<file path="config.mk">
export PLATFORM = ihp-sg13g2
export DESIGN_NAME = tqv_gpio_irq
export DESIGN_NICKNAME = d
export VERILOG_FILES = /design/src/rtl/tqv_gpio_irq.sv
export SDC_FILE = /design/constraint.sdc
export NUM_CORES = 1
export LEC_CHECK = 0
export ABC_AREA = 1
export BUFFER_PORTS_ARGS = -buffer_cell sg13g2_buf_2
export CORE_MARGIN = 22
export CORE_UTILIZATION = 58
export DETAILED_ROUTE_END_ITERATION = 12
export GPL_TIMING_DRIVEN = 0
export PLACE_DENSITY = 0.9
export SLEW_MARGIN = 20
export SYNTH_ARGS = -nofsm -noshare
export SYNTH_HDL_FRONTEND = slang
export SYNTH_SLANG_ARGS = --single-unit
</file>
<file path="constraint.sdc">
create_clock -name clk -period 3.3 [get_ports clk]
set_input_delay 0.66 -clock clk [delete_from_list [all_inputs] [get_ports clk]]
set_output_delay 0.66 -clock clk [all_outputs]
set_load 0.01 [all_outputs]
</file>
<file path="src/rtl/tqv_gpio_irq.sv">
// GPIO and interrupt controller for the tinyQV peripheral bus: OUT/IN/OUT_SEL
// registers, per-pin edge/level interrupt detection with sticky pending bits.
module tqv_gpio_irq #(
    parameter int               WIDTH         = 8,
    parameter int               SYNC_STAGES   = 2,
    parameter logic [WIDTH-1:0] OUT_SEL_RESET = '0
) (
    input  logic             clk,
    input  logic             rstn,
    input  logic             sel,
    input  logic [3:0]       addr,
    input  logic [1:0]       write_n,
    input  logic [1:0]       read_n,
    input  logic [31:0]      data_in,
    output logic [31:0]      data_out,
    input  logic [WIDTH-1:0] gpio_in,
    output logic [WIDTH-1:0] gpio_out,
    output logic [WIDTH-1:0] gpio_out_sel,
    output logic             irq
);

    typedef enum logic [1:0] {
        MODE_LEVEL = 2'b00,
        MODE_RISE  = 2'b01,
        MODE_FALL  = 2'b10,
        MODE_BOTH  = 2'b11
    } mode_e;

    localparam logic [3:0] ADDR_OUT     = 4'd0;
    localparam logic [3:0] ADDR_IN      = 4'd1;
    localparam logic [3:0] ADDR_OUT_SEL = 4'd2;
    localparam logic [3:0] ADDR_MODE    = 4'd3;
    localparam logic [3:0] ADDR_ENABLE  = 4'd4;
    localparam logic [3:0] ADDR_PENDING = 4'd5;
    localparam logic [3:0] ADDR_SET     = 4'd6;
    localparam logic [3:0] ADDR_CLR     = 4'd7;
    localparam logic [3:0] ADDR_TOGGLE  = 4'd8;

    localparam logic [2:0] GUARD_DONE = 3'(SYNC_STAGES + 1);

    logic [WIDTH-1:0]   out_q, out_d;
    logic [WIDTH-1:0]   out_sel_q, out_sel_d;
    logic [2*WIDTH-1:0] mode_q, mode_d;
    logic [WIDTH-1:0]   enable_q, enable_d;
    logic [WIDTH-1:0]   pending_q, pending_d;
    logic [WIDTH-1:0]   sync_chain_q [SYNC_STAGES];
    logic [WIDTH-1:0]   prev_q;
    logic [2:0]         guard_q, guard_d;
    logic               irq_q;

    logic [WIDTH-1:0] sync_q;
    logic [WIDTH-1:0] rise, fall, set_cond, w1c_clr;
    logic             wr_en, edge_en;
    logic [31:0]      wmask, wdata;

    logic unused_read_n;
    assign unused_read_n = ^read_n;

    assign sync_q  = sync_chain_q[SYNC_STAGES-1];
    assign edge_en = (guard_q == GUARD_DONE);
    assign rise    = edge_en ? (sync_q & ~prev_q) : '0;
    assign fall    = edge_en ? (~sync_q & prev_q) : '0;
    assign guard_d = edge_en ? guard_q : guard_q + 3'd1;

    assign wr_en = sel && (write_n != 2'b11);
    assign wdata = data_in & wmask;

    always_comb begin
        case (write_n)
            2'b00:   wmask = 32'h0000_00FF;
            2'b01:   wmask = 32'h0000_FFFF;
            2'b10:   wmask = 32'hFFFF_FFFF;
            default: wmask = 32'h0000_0000;
        endcase
    end

    // NOTE: every output of a combinational block gets a default first, so no path leaves it unassigned (no latch).
    always_comb begin
        set_cond = '0;
        for (int i = 0; i < WIDTH; i++) begin
            case (mode_e'(mode_q[2*i +: 2]))
                MODE_LEVEL: set_cond[i] = sync_q[i];
                MODE_RISE:  set_cond[i] = rise[i];
                MODE_FALL:  set_cond[i] = fall[i];
                default:    set_cond[i] = rise[i] | fall[i];
            endcase
        end
    end

    always_comb begin
        out_d     = out_q;
        out_sel_d = out_sel_q;
        mode_d    = mode_q;
        enable_d  = enable_q;
        w1c_clr   = '0;
        if (wr_en) begin
            case (addr)
                ADDR_OUT:     out_d     = WIDTH'((32'(out_q) & ~wmask) | wdata);
                ADDR_OUT_SEL: out_sel_d = WIDTH'((32'(out_sel_q) & ~wmask) | wdata);
                ADDR_MODE:    mode_d    = (2*WIDTH)'((32'(mode_q) & ~wmask) | wdata);
                ADDR_ENABLE:  enable_d  = WIDTH'((32'(enable_q) & ~wmask) | wdata);
                ADDR_PENDING: w1c_clr   = WIDTH'(wdata);
                ADDR_SET:     out_d     = out_q | WIDTH'(wdata);
                ADDR_CLR:     out_d     = out_q & ~WIDTH'(wdata);
                ADDR_TOGGLE:  out_d     = out_q ^ WIDTH'(wdata);
                default:      ;
            endcase
        end
        // A new set condition overrides a simultaneous W1C of the same bit.
        pending_d = (pending_q & ~w1c_clr) | set_cond;
    end

    // NOTE: state updates use non-blocking assignments so every flop samples pre-edge values.
    always_ff @(posedge clk or negedge rstn) begin
        if (!rstn) begin
            out_q     <= '0;
            out_sel_q <= OUT_SEL_RESET;
            mode_q    <= '0;
            enable_q  <= '0;
            pending_q <= '0;
            prev_q    <= '0;
            guard_q   <= '0;
            irq_q     <= 1'b0;
            // NOTE: the synchroniser is a handful of flops, not a RAM, so it is reset like any other state.
            for (int s = 0; s < SYNC_STAGES; s++) sync_chain_q[s] <= '0;
        end else begin
            out_q     <= out_d;
            out_sel_q <= out_sel_d;
            mode_q    <= mode_d;
            enable_q  <= enable_d;
            pending_q <= pending_d;
            prev_q    <= sync_q;
            guard_q   <= guard_d;
            irq_q     <= |(pending_q & enable_q);
            sync_chain_q[0] <= gpio_in;
            for (int s = 1; s < SYNC_STAGES; s++) sync_chain_q[s] <= sync_chain_q[s-1];
        end
    end

    always_comb begin
        data_out = '0;
        if (sel) begin
            case (addr)
                ADDR_OUT:     data_out = 32'(out_q);
                ADDR_IN:      data_out = 32'(sync_q);
                ADDR_OUT_SEL: data_out = 32'(out_sel_q);
                ADDR_MODE:    data_out = 32'(mode_q);
                ADDR_ENABLE:  data_out = 32'(enable_q);
                ADDR_PENDING: data_out = 32'(pending_q);
                ADDR_SET, ADDR_CLR, ADDR_TOGGLE: data_out = '0;
                default:      data_out = 32'hFFFF_FFFF;
            endcase
        end
    end

    assign gpio_out     = out_q;
    assign gpio_out_sel = out_sel_q;
    assign irq          = irq_q;

endmodule
</file>
# Word level (Yosys, flattened, before mapping)

Cells that the tools add are included.

Bits in registers: 76
Bits of input ports: 51
Logic and storage cells: 103

Add/sub/neg operators: 1
Eq/ne operators: 28
Multiplexer cells: 16
Bitwise operators: 30
Reduce and logical (&&, ||, !) cells: 18

Operators by type and width:

| operator                                                              | count |
|---|---|
| 32-bit one-hot mux with 7 select lines                                | 1 |
| 8-bit AND                                                             | 8 |
| 16-bit one-hot mux with 3 select lines                                | 1 |
| 8-bit bitwise OR                                                      | 5 |
| 16-bit AND                                                            | 2 |
| 32-bit two-way mux                                                    | 1 |
| 8-bit two-way mux                                                     | 4 |
| 8-bit NOT                                                             | 4 |
| 8-bit one-hot mux with 4 select lines                                 | 1 |
| 1-bit one-hot mux with 3 select lines                                 | 8 |
| 2-bit by 1-bit equality test with 1-bit output, second input constant | 9 |
| 2-bit equality test, second input constant                            | 9 |
| 2-bit logical NOT                                                     | 9 |
| 4-bit by 3-bit equality test with 1-bit output, second input constant | 4 |
| 16-bit NOT                                                            | 1 |
| 16-bit bitwise OR                                                     | 1 |
| 4-bit by 2-bit equality test with 1-bit output, second input constant | 2 |
| 1-bit bitwise OR                                                      | 8 |
| 2-bit AND reduction                                                   | 4 |
| 8-bit OR reduction                                                    | 1 |
| 8-bit bitwise XOR                                                     | 1 |
| 4-bit by 1-bit equality test with 1-bit output, second input constant | 1 |
| 4-bit equality test, second input constant                            | 1 |
| 4-bit logical NOT                                                     | 1 |
| other kinds (6)                                                       | 6 |

# Logic depth before layout (Yosys ltp)

Gate-level depths: netlist of run 1.

Word-level depth: 8
Gate-level depth with buffers: 10
Mapped depth without buffers: 10

# Worst setup path after synthesis of run 1

OpenSTA, ideal clock, no wires.

Path type: input to output
From: input addr[1]
To: output data_out[10]
Arrival: 1.521 ns
Required time: 2.640 ns
Setup slack: 1.119 ns
Stages: 6
Buffers on the path: 0
Path through: nor2_2 nand2_1 nand2_2 nor2_1 inv_1 o21ai_1

Cells in the longest elaborated chain, start to end: 4

Ends and longest elaborated chain:

| item                                                                                  | RTL line | RTL |
|---|---|---|
| start: declaration                                                                    | 11       | `input logic [3:0] addr,` |
| 4-bit by 3-bit equality test with 1-bit output or 4-bit equality test (tied branches) | 143      | `case (addr)` |
| 3-bit OR reduction                                                                    | 143      |  |
| 32-bit one-hot mux with 7 select lines (*)                                            | 143      |  |
| 32-bit two-way mux (*)                                                                | 142      | `if (sel) begin` |
| end: declaration                                                                      | 15       | `output logic [31:0] data_out,` |

Mark *: on every way between the ends. The rest lies on a longest branch, timed or not.

# Worst setup path after layout of run 1

From: input addr[1]
To: output data_out[14]

Same word-level chain as after synthesis.

==> results.txt, run 1 <==
The flow ran to the end, but the final reports show violations. The checks that failed: max-fanout violations. The number of primary I/O pins is 100. Across all hold checks on the routed design, the worst slack comes to 0.1940 ns. The routed layout has 3674 vias.

The leakage power summed over all cells is roughly 260 nW. The peak supply drop is ~6000 uV. The area of the core is 0.01148 sq mm. The buffer type at the clock tree root is buf_4. Counting I/O delays and the setup requirement, the final critical path takes 2.514 ns. The total of max-cap violations came out at 0.

The slowest stage of the critical path is the buf_1 cell. The detail route stage leaves a number of antenna-violating nets equal to 0. After detailed routing, the average wire length per cell comes to roughly 27 um.

The startpoint identified for the worst register-to-register timing path is guard_q[0]$_DFFE_PN0N_. The number of detailed-route iterations in the first pass is 5. The wire length of the first global-routing pass came out at around 25000 um.

The classification of the worst setup path is primary input to output pin. The transition time of the tightest slew-check pin came out at ~0.26 ns. Clock-pin slew was measured on the worst setup and hold paths at about 0.030 ns. The wire length on Metal2 came out at 8998 um. Of the total synthesized cell area, the portion taken by AND, OR, NAND and NOR gates is ~26%. The via-per-instance ratio is 6.164. The buffer depth of the longest clock path came out at 2. From left edge to right edge, the die measures about 150 um. From bottom edge to top edge, the die measures around 150 um. The library cell used most frequently in the layout, excluding fill and tap cells, is nand2_1. Once detailed placement completed, the half-perimeter wirelength came to 12850 um. The total length of routed wires is around 16000 um. The summed instance area of the synthesized netlist is 0.006862 sq mm. The number of max-fanout violations in the final report came out at 1.

The via count of the first global-routing pass is around 3500. The area growth from synthesis to layout is 19.70%. The total power density per cell area came out at between 200 and 300 mW/mm^2. For this run, the leading register cell type out of synthesis is dfrbpq_1. The final worst clock skew came out at between 0.002 and 0.003 ns. The total CTS buffers came out at 17. The number of design rule violations left after detail routing came out at 0. Data on the critical path arrives at its endpoint at around 1.9 ns. The length in cells of the worst reg-to-reg path is 7.

The critical path required time came out at ~2.6 ns. The worst hold path belongs to the class flip-flop to flip-flop. The count of clock tree sinks is 76. The length of routed Metal3 wiring came out at just under 6000 um. The critical path ends at data_out[14].

The worst setup path is captured at an output pin. The final clock period utilization by the worst path is approximately 76%. The XOR/XNOR share of the synthesized area came out at 0%. The number of tap cells inserted came out at 0. The critical path starts at addr[1]. Based on the critical path, the design can be clocked at up to 397.8 MHz.

Cells with a size suffix above 1 make up about a fifth of the layout. Routed signal wires occupy layers up through Metal5. The number of nets in the layout came out at roughly 650. The synthesized netlist devotes approximately an eighth of its cell area to compound gates. The number of fill cells in the layout is 498. The combinational family with the most area after synthesis is simple AND/OR/NAND/NOR gates. The max-slew violation count is 0. The critical path goes through buf_2 > nor2_2 > nand2_1 > nand2_2 > buf_1 > nor2_1 > buf_1 > inv_1 > o21ai_1 > buf_2.

The final standard cell utilization of the core came out at ~70%. Hold repair after CTS inserted 0 buffers. The multiplexer area fraction after synthesis is less than 1%. The count of buffers added on input and output ports is between 80 and 90. Entering global routing, the biggest net connects 17 pins. The net count of the mapped netlist is between 500 and 600. The residual overflow from global routing came out at 0. The average instance in the mapped netlist occupies 14.73 sq um. The diode insertion count for antenna repair is 0. STA classifies the critical path startpoint as a primary input. The initial antenna violation count came out at 0.

The initial core utilization is 59.77%. For this run, the total global-route usage over all layers was measured as around a tenth. The largest driver fanout on the critical path is 8. The number of gates resized after CTS was 0. The library cells used most frequently in the layout, excluding fill and tap cells, are nand2_1, buf_2, dfrbpq_1.

For this block, the initial DRC count from the detailed router was about 390. The number of buffers added for setup after CTS is 0. Counting every instance in the synthesized netlist gives about 470. The final cell count without fillers came out at ~600. The count of warnings emitted by yosys came out at 1.

The worst reg-to-reg setup slack came out at about 2.1 ns. The share of synthesized area occupied by flip-flops and latches is a little over half. The final weighted congestion of routability-driven global placement came out at about 0.5. In this run the critical register-to-register path is captured at pending_q[1]$_DFF_PN0_.

The amount of wire on Metal4 after detailed routing is between 1000 and 1500 um. The overall power consumption came out at roughly 2.3 mW. The die area came out at 0.02334 sq mm. Summed over all failing endpoints, the final setup total negative slack is 0 ns. The number of failing hold endpoints at the final stage came out at 0.

The cell count after placement is roughly 580. The H-tree was split into 4 levels. The CTS tree is built.

The count of final setup violators is 0. Setup repair after global routing left no endpoint under its margin. On the worst path, the slowest cell contributes a delay of around 0.17 ns.

The number of cell rows came out at 28. The worst-skew pair later-pin latency is roughly 0.34 ns. Measured against its own limit, the worst slew margin works out to a little under 90%.

The number of different library cells used by synthesis comes to 25. The count of state elements after synthesis is 76.
per-layer routing:
layer / up-vias / track usage (%)
Metal2: 1653 / 26.96
Metal3: 209 / 12.30
Metal5: - / 0
Metal4: 8 / 0.4696
Metal1: 1804 / -
critical path: cells and delay by family:
kind                   cells  cell delay, ns
buffers and inverters      5            0.68
and+or+nand+nor            4            0.42
AOI/OAI and AO/OA          1            0.09
logic make-up (layout without fill, tap and decap cells):
group / count (synthesis) / in the layout
DFF: 76 / 76
buffers and inverters: 78 / 208
muxes: 2 / 2
AOI/OAI and AO/OA: 92 / 92
and+or+nand+nor: 218 / 218
Yosys cell counts, drive strengths merged (4+ instances only):
library cell,number,share of area [%]
o21ai,69,9.1
nor2b,18,2.4
a21oi,18,2.4
nand4,5,0.79
nand2b,4,0.69
nand3,16,2.1
dfrbpq,76,54
nor2,44,4.9
inv,55,4.4
buf,23,2.9
nand2,116,13
nor3,11,1.5
flip-flops by register name (all words and copies together), names as in the netlist:
| register | flops |
|---|---|
| guard_q | 3 |
| sync_q | 8 |
| gpio_out_sel | 8 |
| gpio_out | 8 |
| sync_chain_q | 8 |
| mode_q | 16 |
| prev_q | 8 |
| pending_q | 8 |
| enable_q | 8 |
| irq | 1 |
cell type report:
class                           count  area, sq um  share of cell area, %
Buffer                             23        197.8                  2.408
Clock buffer                       17        391.9                  4.771
Clock inverter                      4        21.77                 0.2651
Sequential cell                    76         3723                  45.33
Inverter                           55        303.0                  3.689
Multi-Input combinational cell    312         2638                  32.12
Timing Repair Buffer              109        938.0                  11.42
report_power, final:
group / switching, mW / internal [mW]
combinational: 0.167 / 0.129
sequential: 0.0623 / 1.37
clock: 0.242 / 0.369
total: 0.471 / 1.87
stage by stage:
step	setup WS, ns	instance area, sq um
2_1_floorplan	1.119	6862
3_3_place_gp	0.7366	7597
3_5_place_dp	0.8163	7800
4_1_cts	0.8143	8214
5_1_grt	0.6694	8214
6_report	0.7860	8214
how the worst min path moves through the flow:
| stage | from | endpoint | slack (ns) | cells after the start |
|---|---|---|---|---|
| after floorplan | sync_chain_q[8]$_DFF_PN0_ | sync_q[0]$_DFF_PN0_ | 0.18 | 0 |
| after global placement | sync_chain_q[14]$_DFF_PN0_ | sync_q[6]$_DFF_PN0_ | 0.18 | 0 |
| after detailed placement | sync_chain_q[9]$_DFF_PN0_ | sync_q[1]$_DFF_PN0_ | 0.19 | 0 |
| after CTS | sync_chain_q[9]$_DFF_PN0_ | sync_q[1]$_DFF_PN0_ | 0.19 | 0 |
| after global routing | sync_chain_q[9]$_DFF_PN0_ | sync_q[1]$_DFF_PN0_ | 0.20 | 0 |
| final | sync_chain_q[9]$_DFF_PN0_ | sync_q[1]$_DFF_PN0_ | 0.19 | 0 |
Note: power is estimated with default switching activity, not from simulation.
==> inputs of run 2 (changes only) <==
- CORE_UTILIZATION: 58 -> 49
- PLACE_DENSITY: 0.9 -> 0.81
- clock period: 3.3 -> 2 ns (I/O delays scaled with it)
==> run 2 against run 1 <==
  * The flow still finishes with violations (max-fanout violations)
  * First-iteration DRC count fell by 51%
  * Combinational power rose by 60%
  * Flip-flop and latch count did not move
  * Via count fell by 5.0%
  * Count of clock-buffer cells in the layout did not move
  * Register-to-register slack got worse by 1.3 ns
  * Critical path type unchanged
  * Largest cell class unchanged
==> results.txt, run 2 (same netlist as run 1, synthesis figures left out) <==
Clock skew on the completed layout was measured at between 0.001 and 0.0015 ns. The filler cells instantiated in the layout total about 750. The initial core utilization is between 40% and 50%. The via-per-instance ratio is just under 6. The slowest cell on the critical path is nand2_1.

The detailed placer's ending HPWL came out at between 10000 and 15000 um. Together, buffers and inverters on the worst path number 4. After layout, the minimum clock period comes to 1.929 ns. The peak supply drop is about 22000 uV. The end of the worst register-to-register path is pending_q[1]$_DFF_PN0_. The worst pin sits at a relative slew slack of about nine tenths. At the worst endpoint, the required time is 1.60 ns. The number of routed nets with antenna violations is 0. The largest driver fanout on the critical path is 8. The die area is roughly 0.026 sq mm. The completed layout was analyzed and its total power is around 3.8 mW. The area of combinational cells with multiple inputs is between 0.002 and 0.003 sq mm. The starting DRC count in detailed routing came out at 190. The number of cell rows is 31. For this run, design rule violations remaining after detail routing come to 0. The detailed-route via count is approximately 3500. Traced cell by cell, the critical path runs through buf_2 > nor2_2 > buf_2 > buf_1 > nand2_1 > nor2b_1 > nor3_1 > a21oi_1 > buf_2. The tool flagged a number of max-cap violations equal to 0. The cell sitting at the root of the clock tree is a buf_4. Summed over all cells, the static leakage comes to around 400 nW. The setup path with the least slack is of type primary input to output pin. In this design, the critical path's most frequently occurring cell is buf_2.

Global routing used between 10% and 20% of the available Metal3 tracks. After global routing, the most crowded layer is Metal2. The count of final setup violators is 0.

The checks that failed: max-fanout violations. The area added between synthesis and finish is 19.88%. The max-slew violation count came out at 0. The diode insertion count for antenna repair came out at 0. The source of the worst hold timing path is gpio_in[2]. The worst setup path startpoint is addr[3].

The register with the most flip-flops in the layout has 16 of them. The worst setup path is launched from a primary input. The wire length of the first global-routing pass is about 22000 um. After layout, the worst path uses between 90% and 100% of the clock period.

The transition time of the tightest slew-check pin came out at 0.2700 ns. The worst stage delay on the critical path came out at ~0.25 ns. Routability-driven placement finished with a final weighted congestion of 0.5239. For flop-to-flop paths, the worst setup slack is ~0.86 ns. In the layout the commonest cells are nand2_1, buf_2, dfrbpq_1. The number of tap cells inserted came out at 0.

The horizontal die dimension is approximately 160 um. The sequential cell area came out at 0.003723 sq mm. The number of nets in the layout is 645. The total power density per cell area came out at roughly 470 mW/mm^2. The buffer depth of the longest clock path is 2. The worst-skew pair later-pin latency came out at ~0.33 ns. Timing analysis after detailed placement gives a worst setup slack of -0.08133 ns.

The Metal4 track demand over resource came out at less than 1%. The worst hold path cell count is 1. The via count of the first global-routing pass came out at between 3000 and 4000. The number of failing hold endpoints at the final stage came out at 0. The pin count of the biggest net entering global routing is 17. The number of levels in the clock H-tree is 4. Ranked by flip-flop count, first place goes to mode_q. The final worst-path setup slack is 0.07139 ns. Summed over all layers, the routed wires come to around 15000 um. The die boundary height came out at 162.3 um. Leaving out fill and tap cells, the most frequent cell in the layout is nand2_1. The overall fraction of global-route tracks in use came out at under 10%. The sum of negative setup slack is 0 ns. After detailed routing, the average wire length per cell comes to between 20 and 25 um.

The clock-pin transition on the worst setup and hold timing paths is approximately 0.030 ns. The flow ran to the end, but the final reports show violations. The area of the core came out at ~0.014 sq mm. The CTS tree is built.

The reg-to-reg startpoint is guard_q[0]$_DFFE_PN0N_. Derived from the worst setup path, the maximum achievable clock frequency is between 500 and 600 MHz. Setup repair after global routing left no endpoint under its margin. TritonCTS created 17 clock buffers. The count of buffers from port buffering came out at roughly 80. The length in cells of the worst reg-to-reg path came out at 7. For the worst setup path, the data arrival time is between 1.5 and 2 ns. The global-route Metal2 utilization came out at 19.18%. The number of max-fanout violations in the final report came out at 1. After global routing the overflow that remains totals 0.

The initial antenna violation count is 0. The end of the worst hold path is sync_chain_q[10]$_DFF_PN0_. In this design, the largest share of critical-path delay is due to simple AND/OR/NAND/NOR gates.

The number of primary I/O pins came out at 100. The endpoint type of the worst setup path is an output pin. The number of detailed-route iterations in the first pass is 4. The clock drives between 70 and 80 sinks. The fraction of layout instances using a drive strength above 1 is 20.97%. The min-delay analysis places its worst path in the category primary input to flip-flop.
-- run 2: changes by cell type in the layout (fill, tap and decap cells not counted) --
cell,change
buf_1,-3
nor2_2,+2
nor2_1,-2
buf_2,+3
-- run 2: worst max path at each step --
stage	slack [ns]	cells past startpoint	endpoint
2_1_floorplan	0.34	6	data_out[10]
3_3_place_gp	-0.1	8	data_out[15]
3_5_place_dp	-0.08	11	data_out[26]
4_1_cts	0.03	11	data_out[26]
5_1_grt	0.007	9	data_out[5]
6_report	0.07	9	data_out[5]
-- run 2: layer usage --
| layer | up-vias | wire, um |
|---|---|---|
| Metal3 | 111 | 6616 |
| Metal2 | 1569 | 7370 |
| Metal4 | 2 | 817 |
| Metal5 | - | 8 |
| Metal1 | 1809 | - |
-- run 2: per-stage QoR --
| step | utilization (%) | hold slack, ns | area (sq um) | instances |
|---|---|---|---|---|
| after floorplan | - | 0.1836 | 6862 | 466 |
| after global placement | 54.90 | 0.1842 | 7597 | 547 |
| after detailed placement | 56.32 | 0.1842 | 7793 | 574 |
| after CTS | 59.35 | 0.1398 | 8212 | 595 |
| after global routing | 59.45 | 0.1153 | 8226 | 596 |
| final | 59.45 | 0.1557 | 8226 | 596 |
-- run 2: layout make-up --
class | instances | area share, %
Sequential cell | 76 | 45.26
Buffer | 23 | 2.404
Multi-Input combinational cell | 312 | 32.16
Clock buffer | 17 | 4.764
Inverter | 55 | 3.683
Timing Repair Buffer | 109 | 11.47
Clock inverter | 4 | 0.2647
-- run 2: timing repair --
item,in CTS,in global routing
setup buffers,0,1
hold buffers,0,0
setup endpoints to repair,8,14
gates cloned,0,0
gates resized for setup,2,3
-- run 2: power breakdown --
part	internal, mW	switching [mW]	total (mW)
sequential	2.26	0.0972	2.36
clock	0.608	0.390	0.998
combinational	0.213	0.260	0.473
total	3.08	0.747	3.83
==> inputs of run 3 (changes only) <==
- CORE_UTILIZATION: 49 -> 54
- PLACE_DENSITY: 0.81 -> 0.85
- clock period: 2 -> 1.9 ns (I/O delays scaled with it)
==> run 3 against run 2 <==
  * The run still ends with max-fanout violations unresolved
  * Design area rose by 0.33%
  * Cell count grew 0.50%
  * Worst hold slack worse by 0.028 ns
  * Core utilization grew 7.6 points
==> results.txt, run 3 (same netlist as run 1, synthesis figures left out) <==
The critical path is of the primary input to output pin type. The count of buffers from port buffering is just over 80. After detailed routing, the total wire length is about 15000 um. The first global-routing pass estimated 22730 um of wire. The leading cell type in the layout, fill and taps excluded is nand2_1. In this run, post-CTS hold repair placed 0 buffers. The number of design rule violations left after detail routing is 0. Based on the critical path, the design can be clocked at up to ~530 MHz. The flow ran to the end, but the final reports show violations. Clock-pin slew was measured on the worst setup and hold paths at 0.03 ns. The worst setup path is launched from a primary input. The CTS tree is built.

The number of failing hold endpoints at the final stage was 0. The initial core utilization is around 56%. The number of primary I/O pins is 100. The number of tap cells inserted is 0. The count of final setup violators is 0.

The final reports fail on max-fanout violations. The detailed placer's ending HPWL is 12070 um. The final clock period utilization by the worst path is just under 100%. The headroom to the max-slew limit is between 80% and 90%. The post-route worst hold slack is 0.1274 ns. Global routing used roughly 8.5% of the available tracks across all layers.

For this design, the sink count on the clock tree is 76. The clock arrives with about 0.0043 ns of skew. The largest register by flop count is mode_q.

Once layout is complete, the utilization of the core stands at between 60% and 70%. The congestion estimate from routability-driven global placement came to ~0.53. Setup repair after global routing could not meet its margin everywhere. The routed wirelength normalized by instance count is 25.18 um. The total of max-cap violations is 0. The horizontal die dimension came out at between 150 and 200 um. The worst hold path cell count came out at 1. In this run the number of H-tree levels came out at 4. The number of cell rows came out at 29. Entering global routing, the biggest net connects 17 pins. The clock period minus worst slack is about 1.9 ns. The diode insertion count for antenna repair is 0.

The largest driver fanout on the critical path is 8. The via count of the first global-routing pass came out at between 3000 and 4000. For the worst setup path, the data arrival time is ~1.5 ns. In this run the static leakage power is between 300 and 400 nW. The area growth from synthesis to layout is 20.28%. The fraction of layout instances using a drive strength above 1 is about a fifth. The detailed-route via count came out at 3578. The worst-skew pair later-pin latency is 0.34 ns. The starting DRC count in detailed routing came out at ~230.

The peak supply drop is between 8000 and 9000 uV. In the layout the commonest cells are nand2_1, buf_2, dfrbpq_1. The via-per-instance ratio is 5.973.

In this run, CTS created clock tree buffers numbering 17. At the pin with the least slew margin, the transition time is 0.2670 ns. CTS placed an instance of buf_4 at the clock tree root. The number of detailed-route iterations in the first pass came out at 4. The area of the core came out at roughly 0.012 sq mm. The initial antenna violation count came out at 0. The buffer depth of the longest clock path is 2.

The worst setup path is captured at an output pin. The register with the most flip-flops in the layout has 16 of them. The die boundary height is 156.7 um. The die area is 0.02456 sq mm. The max-slew violation count is 0. The number of max-fanout violations in the final report was 1. Global routing finished with a remaining overflow of 0. The path type of the worst min-delay path is primary input to flip-flop. After filler insertion, the fill cell instance count of the layout stands at 609.

The final layout contains roughly 650 nets. STA puts the critical path data required time at roughly 1.5 ns. The number of routed nets with antenna violations is 0. The length in cells of the worst reg-to-reg path came out at 7. The total power density per cell area came out at a little under 500 mW/mm^2.
run 3: changes by cell type in the layout (fill, tap and decap cells not counted), sizes merged:
cell | previous run | this run
buf | 149 | 152
run 3: timing repair:
item / 4_1_cts / 5_1_grt
pin swaps: 0 / 1
gates resized for setup: 4 / 2
cloned: 0 / 0
setup endpoints to repair: 12 / 21
setup buffers: 0 / 4
run 3: per-layer routing:
layer	vias up	routed length, um	track usage, %
Metal1	1811	-	-
Metal2	1607	7764	22.41
Metal3	160	6307	12.40
Metal4	0	1008	0.2846
Metal5	-	0	0
run 3: final cells by class:
type / instances / area [sq um] / area share, %
Clock inverter: 4 / 21.77 / 0.2638
Buffer: 23 / 197.8 / 2.396
Clock buffer: 17 / 391.9 / 4.748
Sequential cell: 76 / 3723 / 45.11
Multi-Input combinational cell: 312 / 2645 / 32.05
Timing Repair Buffer: 112 / 970.7 / 11.76
Inverter: 55 / 303.0 / 3.671
run 3: per-stage QoR:
| step | instances | cell area, sq um | power (mW) | setup TNS (ns) | setup slack, ns |
|---|---|---|---|---|---|
| after CTS | 595 | 8217 | 4.054 | 0 | 0.001593 |
| after global routing | 599 | 8254 | 4.187 | -0.3023 | -0.05458 |
| after floorplan | 466 | 6862 | 2.757 | 0 | 0.2790 |
| after global placement | 547 | 7597 | 2.965 | -0.8423 | -0.1413 |
| final | 599 | 8254 | 4.041 | 0 | 0.02638 |
| after detailed placement | 574 | 7793 | 2.998 | -1.266 | -0.1561 |
run 3: final timing paths:
| kind | startpoint | endpoint | slack, ns |
|---|---|---|---|
| min reg2reg | sync_chain_q[12]$_DFF_PN0_ | sync_q[4]$_DFF_PN0_ | 0.19 |
| max | addr[3] | data_out[4] | 0.03 |
| max reg2reg | guard_q[0]$_DFFE_PN0N_ | pending_q[1]$_DFF_PN0_ | 0.73 |
| min | gpio_in[1] | sync_chain_q[9]$_DFF_PN0_ | 0.13 |
| max in group asynchronous | rstn | gpio_out_sel[2]$_DFFE_PN0P_ | 0.96 |
| min in group asynchronous | rstn | sync_chain_q[9]$_DFF_PN0_ | 0.38 |
run 3: where the power goes:
part	switching [mW]	total, mW	internal (mW)
Sequential	0.100	2.48	2.38
Combinational	0.274	0.500	0.226
Clock	0.417	1.06	0.641
Total	0.791	4.04	3.25
run 3: worst max-delay path: stages:
cell and delay [ns]:
buf_2 0.09, nor2_2 0.08, buf_2 0.10, buf_1 0.16, nand2_1 0.19, o21ai_1 0.18, nor2_1 0.07, a21oi_1 0.11
buf_2 0.12
